===== src/rtl/ring_rr_arbiter.sv =====
// ring_rr_arbiter: 4-way round-robin arbiter with a rotating one-hot priority ring.
// Grants are registered, one-hot, and held for the requester's burst up to MAX_BURST cycles.
module ring_rr_arbiter #(
    parameter int MAX_BURST = 4,
    parameter int CW = 4
) (
    input  logic       CLK,
    input  logic       RESET_N,
    input  logic       EN,
    input  logic [3:0] REQ,
    output logic [3:0] GNT,
    output logic [1:0] GNT_ID,
    output logic       GNT_VALID,
    output logic       BURST_LAST
);
    typedef enum logic {IDLE, GRANT} state_t;
    state_t state, state_n;
    logic [3:0] pri, pri_n, gnt_n;
    logic [1:0] gnt_id_n, pri_idx, start, sel;
    logic [CW-1:0] cnt, cnt_n;
    logic at_cap, rel, found, hold, take;
    always_ff @(posedge CLK) begin
        if (!RESET_N) begin
            state  <= IDLE;
            GNT    <= 4'b0000;
            GNT_ID <= 2'd0;
            cnt    <= '0;
            pri    <= 4'b0001;
        end else begin
            state  <= state_n;
            GNT    <= gnt_n;
            GNT_ID <= gnt_id_n;
            cnt    <= cnt_n;
            pri    <= pri_n;
        end
    end
    always_comb begin
        pri_idx = 2'd0;
        for (int i = 0; i < 4; i++)
            if (pri[i]) pri_idx = 2'(i);
    end
    assign at_cap = cnt == CW'(MAX_BURST);
    assign rel    = !REQ[GNT_ID] || at_cap;
    assign found  = |REQ;
    // On release the search starts one past the finishing requester, i.e. at the rotated PRI
    assign start  = state == GRANT ? GNT_ID + 2'd1 : pri_idx;
    always_comb begin
        sel = 2'd0;
        for (int k = 3; k >= 0; k--)
            if (REQ[2'(start + 2'(k))]) sel = 2'(start + 2'(k));
    end
    always_comb
        state_n = (state == IDLE || rel) ? ((EN && found) ? GRANT : IDLE) : GRANT;
    always_comb begin
        hold     = state == GRANT && !rel;
        take     = (state == IDLE || rel) && EN && found;
        gnt_n    = hold ? GNT : take ? 4'b0001 << sel : 4'b0000;
        gnt_id_n = hold ? GNT_ID : take ? sel : 2'd0;
        cnt_n    = hold ? cnt + 1'b1 : take ? CW'(1) : '0;
        pri_n    = (state == GRANT && rel) ? 4'b0001 << (GNT_ID + 2'd1) : pri;
    end
    assign GNT_VALID  = |GNT;
    assign BURST_LAST = GNT_VALID && at_cap;
endmodule


===== config.mk =====
export PLATFORM = asap7
export DESIGN_NAME = ring_rr_arbiter
export DESIGN_NICKNAME = d
export VERILOG_FILES = /design/src/rtl/ring_rr_arbiter.sv
export SDC_FILE = /design/constraint.sdc
export NUM_CORES = 1
export LEC_CHECK = 0
export ABC_CLOCK_PERIOD_IN_PS = 250
export BUFFER_PORTS_ARGS = -buffer_cell BUFx2_ASAP7_75t_R
export CAP_MARGIN = 0
export CORE_ASPECT_RATIO = 1.5
export CORE_UTILIZATION = 45
export CORNER = BC
export DETAILED_ROUTE_END_ITERATION = 12
export PLACE_DENSITY = 0.67
export SYNTH_ARGS = -nofsm -noshare
export SYNTH_HDL_FRONTEND = slang
export SYNTH_SLANG_ARGS = --single-unit

===== constraint.sdc =====
# times in ps, capacitances in fF
create_clock -name CLK -period 250 [get_ports CLK]
set_clock_uncertainty 20 [all_clocks]
set_input_delay 37.5 -clock CLK [delete_from_list [all_inputs] [get_ports CLK]]
set_output_delay 37.5 -clock CLK [all_outputs]
set_load 2 [all_outputs]

# Word level (Yosys, flattened, before mapping)
# Cells that the tools add are included.
[totals] ff_bits=15 input_bits=7 output_inout_bits=8 elab_cells=55
[op_classes] n_addsub=5 n_lt_le_gt_ge=5 n_eq_ne=1 shift=2 muxes=24 n_bitwise=1 reduce_logical=12
[op_table] cell="2-bit 2-to-1 mux" n=8
[op_table] cell="2-bit by 3-bit < comparator with 1-bit output, second input constant" n=5
[op_table] cell="1-bit binary-select mux with 2-bit select" n=5
[op_table] cell="1-bit 2-to-1 mux" n=9
[op_table] cell="4-bit 2-to-1 mux" n=2
[op_table] cell="4-bit OR reduction" n=2
[op_table] cell="1-bit by 2-bit << shifter with 4-bit output, first input constant" n=2
[op_table] cell="1-bit logical AND" n=6
[op_table] cell="2-bit by 1-bit adder with 2-bit output, second input constant" n=2
[op_table] cell="2-bit adder, second input constant" n=2
[op_table] cell="4-bit by 1-bit adder with 4-bit output, second input constant" n=1
[op_table] cell="4-bit by 3-bit equality test with 1-bit output, second input constant" n=1
[op_table] cell="1-bit zero test" n=2
[op_table] cell="1-bit logical OR" n=2
[op_table] cell="1-bit inverter" n=1

# Depth between registers and ports, before layout
# Gate-level depths: netlist (run 1).
[depth] depth_word=13 depth_mapped=7 mapped_depth_nobuf=5

# Worst setup path after synthesis (run 1)
# Ideal clock, no wire load.
[synth_timing] path_type="reg-to-reg" from="register GNT_ID[0]" to="register GNT[3]" setup_time_ps=15.3 arrival_ps=165.4 required_ps=214.7 setup_slack_ps=49.3 stages_incl_launch_ff=8 n_path_buf=2 period_less_slack_ps=200.7 cell_sequence="DFFHQNx1 BUFx6f INVx6 OA211x2 OR4x1 NOR2x1 BUFx6f AO32x2"
[synth_via] elab_chain_len=11 elab_cells_between_ends=28 classes_between="add/sub (4); shift (1); mux (16); reduce/logical (7)"
[synth_rtl] item="from (decl)" line="12" text="output logic [1:0] GNT_ID,"
[synth_rtl] item="from (signal assigned)" line="32" text="GNT_ID <= gnt_id_n;"
[synth_rtl] item="2-bit by 1-bit adder with 2-bit output" line="46" text="assign start = state == GRANT ? GNT_ID + 2'd1 : pri_idx;"
[synth_rtl] item="2-bit 2-to-1 mux" line="46"
[synth_rtl] item="2-bit adder" line="50" text="if (REQ[2'(start + 2'(k))]) sel = 2'(start + 2'(k));"
[synth_rtl] item="1-bit binary-select mux with 2-bit select" line="50"
[synth_rtl] item="1-bit 2-to-1 mux (not written as such)" line="50"
[synth_rtl] item="2-bit 2-to-1 mux (4 in series)" line="50"
[synth_rtl] item="1-bit by 2-bit << shifter with 4-bit output" line="57" text="gnt_n = hold ? GNT : take ? 4'b0001 << sel : 4'b0000;"
[synth_rtl] item="4-bit 2-to-1 mux" line="57"
[synth_rtl] item="to (signal assigned)" line="31" text="GNT <= gnt_n;"
[synth_rtl] item="to (decl)" line="11" text="output logic [3:0] GNT,"
# Several ways; a longest one is shown, not always the timed one. The select of a mux whose other input is x is not followed.
# A chain may end at the register's enable or synchronous reset.

# Worst setup path after layout (run 1)
# Ends and elaborated chain as after synthesis.

==> results_dict.tcl, run 1 <==
set metrics [dict create \
    syn-cell-area_um2 11.9 \
    hpwl_um 172 \
    die_x_um 6.20 \
    crit_family "compound AO/OA/AOI/OAI gates" \
    first_pass_iters 2 \
    antenna_cells 0 \
    finalPower_mw 0.202 \
    min_to "pri[1]" \
    areaGrowthSynthToFinish_pct 19.1 \
    cp_max_fo 11 \
    cpMaxStageDelayCell "DFFHQNx1" \
    placed_cells 144 \
    drt-initial-drc-count 20 \
    r2r_end "GNT[3]" \
    hold_viol 0 \
    combPwrFrac_pct 30.3 \
    cp.required_ps 255 \
    synthCells 87 \
    post-route-min-period_ps 220 \
    period_share_pct 88.1 \
    cts_setup_buffers 0 \
    drc 0 \
    setup_slack_ps 29.7 \
    vias 832 \
    grt_overflow 0 \
    synth_top_area_share_pct 34.4 \
    maxCapViolations 0 \
    gp_congestion 0.500 \
    start_util_pct 46.0 \
    r2r_cells 4 \
    setup_viol 0 \
    rows 23 \
    pwr-share-clk_pct 20.6 \
    ys.flop_type "DFFHQNx1" \
    gr-usage-all-layers_pct 5.65 \
    final_nets 111 \
    drive_gt1_share_pct 46.1 \
    tightestPinTransition_ps 58.5 \
    instances_no_fill 148 \
    numPortBuffers 14 \
    grt_pass1_wl_um 353 \
    grt_start_max_net_pins 12 \
    ant_nets 0 \
    cp.arrival_ps 225 \
    route.m4.wl_um 14 \
    ys_seq_area_share_pct 34.4 \
    ys.warnings.count 1 \
    top_layer_used "M5" \
    r2r-start "GNT_ID[0]" \
    ir_drop_mv 4.21 \
    cts_buffer_depth 2 \
    dp_slack_ps 25.7 \
    drv_slew 0 \
    nFillCells 154 \
    cts_resized 0 \
    wl_per_cell_um 1.41 \
    synth-adder-area-share_pct 1.10 \
    wl_um 208 \
    cts_tree "done" \
    start_kind "register" \
    synth_xor_area_share_pct 4.05 \
    core_um2 25.8 \
    p_sw_mw 0.0632 \
    switching_share_pct 31.3 \
    numCtsBuffers 3 \
    p_int_mw 0.139 \
    viasPerCell 5.62 \
    slew-limit-headroom_pct 81.7 \
    max_clock_freq_mhz 4540 \
    p_per_area_nw_per_um2 14300 \
    holdPathStages 3 \
    fp.dieH_um 8.29 \
    hp-start "RESET_N" \
    synth_top_area_cell "DFFHQNx1" \
    critPathMaxStageDelay_ps 60 \
    setup_tns_ps 0 \
    synth-compound-area-share_pct 31.0 \
    syn_avg_cell_area_um2 0.137 \
    r2r_setup_slack_ps 30 \
    synth.distinct_cells 33 \
    yosys.area_share.simple_pct 19.6 \
    wl_m3_um 111 \
    first_global_vias 834 \
    synthTopCellsByArea "DFFHQNx1 34%, OAI21x1 4.9%, INVx1 4.4%, OA211x2 3.9%, AND2x2 3.7%" \
    crit_chain "OA211x2 > OR4x1 > NOR2x1 > AO32x2" \
    synthArstFlopShare_pct 0 \
    m2_length_um 70 \
    syn-num-nets 94 \
    leakagePower_nw 8.10 \
    critPathKind "register to register" \
    grt_setup_unrepaired "false" \
    hold_buffers 1 \
    cts_root_buf "BUFx2" \
    worstSetupEndpointType "register" \
    critical_path_buf_inv_count 0 \
    clkTransAtPathRegs_ps 17 \
    synth_seq_cells 14 \
    synth_comb_area_leader "compound AO/OA/AOI/OAI gates" \
    final_core_util_pct 54.8 \
    min-delay-path-class "input port to register" \
    status "complete, no violations" \
    dieArea_um2 51.4 \
    pin_count 15 \
    h-tree-depth 1 \
    clk_latency_ps 31 \
    power_frac_seq_pct 49.1 \
    cts_sinks 14 \
]
[cell usage in the layout, fill, tap and decap left out]
cell type and count:
AND2x2 5, AND3x1 2, AND3x4 1, AND4x2 2
AO211x2 1, AO21x1 1, AO221x1 3, AO22x1 1
AO22x2 1, AO32x1 2, AO32x2 3, AOI21x1 3
AOI221x1 1, BUFx2 18, BUFx3 1, DFFHQNx1 14
INVx1 12, INVx2 1, INVx6 1, MAJx2 1
NAND2x1 2, NOR2x1 3, NOR3x1 1, OA211x2 4
OA21x2 2, OA31x2 1, OAI21x1 5, OR2x2 1
OR2x4 1, OR3x1 2, OR4x1 3, XNOR2x2 1
XOR2x2 2
[logic make-up (layout without fill, tap and decap cells)]
| family | Yosys count | count (layout) |
|---|---|---|
| DFF | 14 | 14 |
| and+or+nand+nor | 23 | 23 |
| xor gates and xnor gates | 3 | 3 |
| AOI/OAI and AO/OA | 28 | 28 |
| adders and majority gates | 1 | 1 |
| buffers and inverters | 18 | 33 |
[through the flow]
step	hold slack (ps)	area (µm²)
floorplan	17.7	11.9
global placement	26.5	13.9
detailed placement	26.8	13.9
CTS	12.1	14.2
global route	12.4	14.2
finish	12.9	14.2
[per-layer routing]
metal | GRT usage [%] | vias to the layer above
M7 | 0 | -
M6 | 0 | 0
M5 | 3.08 | 0
M4 | 2.01 | 12
M3 | 11.9 | 35
M2 | 10.5 | 441
M1 | - | 344
[tightest hold or removal path, stage by stage]
cell and delay [ps]:
BUFx2 10, BUFx2 15, OA21x2 13
[synthesized netlist by cell type, types with 2 or more instances]
library cell   n
AND4x2         2
AO32x2         3
AO221x1        3
AND3x1         2
NAND2x1        2
INVx1         12
BUFx3          2
BUFx6f         2
OA21x2         2
AOI21x1        3
OAI21x1        5
AND2x2         5
OA211x2        4
XOR2x2         2
OR3x1          2
OR4x1          3
AO32x1         2
DFFHQNx1      14
NOR2x1         3
[state kept, by name, summed over array words and instances, names as in the netlist]
name,count
GNT,4
cnt,4
pri,3
GNT_ID,2
state,1
[power groups by stage]
stage	registers, mW	clock network [mW]	logic [mW]
after floorplan	0.0997	0	0.0537
after global placement	0.102	0	0.0609
after detailed placement	0.102	0	0.0608
after CTS	0.0994	0.0427	0.0614
after global routing	0.0997	0.0451	0.0642
final	0.0993	0.0417	0.0612
[worst max path at each step]
stage	from	to	cells after the start
global route	GNT_ID[0]	GNT[3]	4
CTS	GNT_ID[0]	GNT[3]	4
global placement	GNT_ID[0]	GNT[3]	4
finish	GNT_ID[0]	GNT[3]	4
floorplan	GNT_ID[0]	GNT[3]	7
detailed placement	GNT_ID[0]	GNT[3]	4
[layout make-up]
type | instances | area (µm²) | area share (%)
multi-input combinational | 55 | 6.63 | 46.9
sequential | 14 | 4.08 | 28.8
tap | 46 | 1.34 | 9.47
timing repair buffer | 16 | 1.18 | 8.34
inverter | 14 | 0.700 | 4.94
clock buffer | 3 | 0.219 | 1.54
(Power assumes the default switching activity.)
==> run 2: changes to the inputs <==
Settings changed: CORE_ASPECT_RATIO 1.5 to not set, CORE_UTILIZATION 45 to 55, PLACE_DENSITY 0.67 to 0.79.
==> results_dict.tcl, run 2 (synthesized netlist as in run 1, its figures left out) <==
set metrics [dict create \
    worstSetupEndpointType "register" \
    cp_max_fo 11 \
    vias 900 \
    post-route-cell-area_um2 13.9 \
    antenna_cells 0 \
    viasPerCell 6.67 \
    ant_nets 0 \
    clk_latency_ps 32 \
    ir_drop_mv 4.14 \
    gp_congestion 0.482 \
    drc 0 \
    route.m4.wl_um 20 \
    grt_start_max_net_pins 12 \
    drive_gt1_share_pct 46.6 \
    tightestPinTransition_ps 57.7 \
    status "complete, no violations" \
    leakagePower_nw 8.19 \
    cts_setup_buffers 0 \
    cp.required_ps 254 \
    wl_per_cell_um 1.59 \
    max_clock_freq_mhz 4580 \
    critPathKind "register to register" \
    final_core_util_pct 69.9 \
    m2_length_um 74 \
    post-route-min-period_ps 218 \
    hold_viol 0 \
    first_global_vias 848 \
    grt_overflow 0 \
    maxCapViolations 0 \
    instances_no_fill 135 \
    largestRegisters "GNT x4, cnt x4, pri x3" \
    cts_root_buf "BUFx2" \
    holdWs_ps 11.5 \
    p_per_area_nw_per_um2 15500 \
    core_um2 19.8 \
    setup_tns_ps 0 \
    areaGrowthSynthToFinish_pct 16.7 \
    cp.arrival_ps 222 \
    layout_commonest_cell "BUFx2" \
    first_pass_iters 2 \
    finalPower_mw 0.215 \
    seq_area_um2 4.08 \
    grt_pass1_wl_um 359 \
    nFillCells 118 \
    final_nets 111 \
    layout_common_cells "18 x BUFx2, 14 x DFFHQNx1, 12 x INVx1, 5 x AND2x2, 5 x OAI21x1" \
    slew-limit-headroom_pct 82.0 \
    numCtsBuffers 3 \
    clkTransAtPathRegs_ps 20 \
    drv_slew 0 \
    cts_sinks 14 \
    setup_viol 0 \
    wl_m3_um 107 \
    place_area_um2 13.5 \
    placed_cells 130 \
    grt_setup_unrepaired "false" \
    drt-initial-drc-count 19 \
    dp_slack_ps 30.0 \
    cts_buffer_depth 2 \
    multiInputGateArea_um2 6.63 \
    start_kind "register" \
    min-delay-path-class "input port to register" \
    setup_slack_ps 31.6 \
    dieArea_um2 44.2 \
    numPortBuffers 14 \
    die_x_um 6.65 \
    period_share_pct 87.3 \
    h-tree-depth 1 \
    rows 16 \
    fp.dieH_um 6.65 \
    hpwl_um 168 \
    pin_count 15 \
    cts_tree "done" \
    gr-usage-all-layers_pct 6.64 \
    start_util_pct 59.9 \
    wl_um 214 \
]
-- run 2: cell count changes in the layout (fill, tap and decap cells not counted) --
cell,delta
BUFx4f,+1
-- run 2: worst max-delay path, cell delays in order (launching register included) --
cell      delay (ps)
DFFHQNx1          59
OA211x2           43
OR4x1             31
NOR2x1            27
AO32x2            30
-- run 2: metal layers --
layer / up-vias / share of wire [%] / track usage [%]
M1: 345 / - / -
M4: 12 / 9.3 / 2.72
M3: 64 / 50 / 12.6
M6: 0 / 0 / 0
M5: 0 / 5.6 / 3.58
M2: 479 / 35 / 13.8
M7: - / 0 / 0
-- run 2: area by class of cell --
type	instances	area share [%]
Clock buffer	4	2.42
Inverter	14	5.05
Multi-Input combinational cell	55	47.8
Sequential cell	14	29.4
Tap cell	32	6.73
Timing Repair Buffer	16	8.52
-- run 2: worst paths after layout --
| check | from | endpoint | slack (ps) | depth (start not counted) |
|---|---|---|---|---|
| worst max register to register | GNT_ID[0] | GNT[1] | 32 | 4 |
| worst min register to register | GNT[2] | GNT[2] | 26 | 2 |
| worst max-delay path | GNT_ID[0] | GNT[1] | 32 | 4 |
| worst min-delay path | RESET_N | pri[1] | 11 | 3 |
-- run 2: report_power, final --
part | internal [mW] | switching [mW] | leakage [nW]
combinational | 0.0300 | 0.0316 | 5.69
clock | 0.0258 | 0.0285 | 0.217
sequential | 0.0925 | 0.00675 | 2.29
-- run 2: repair_timing --
item	in CTS	in global routing
hold buffers	1	0
resized for setup	0	0
hold endpoints to repair	1	0
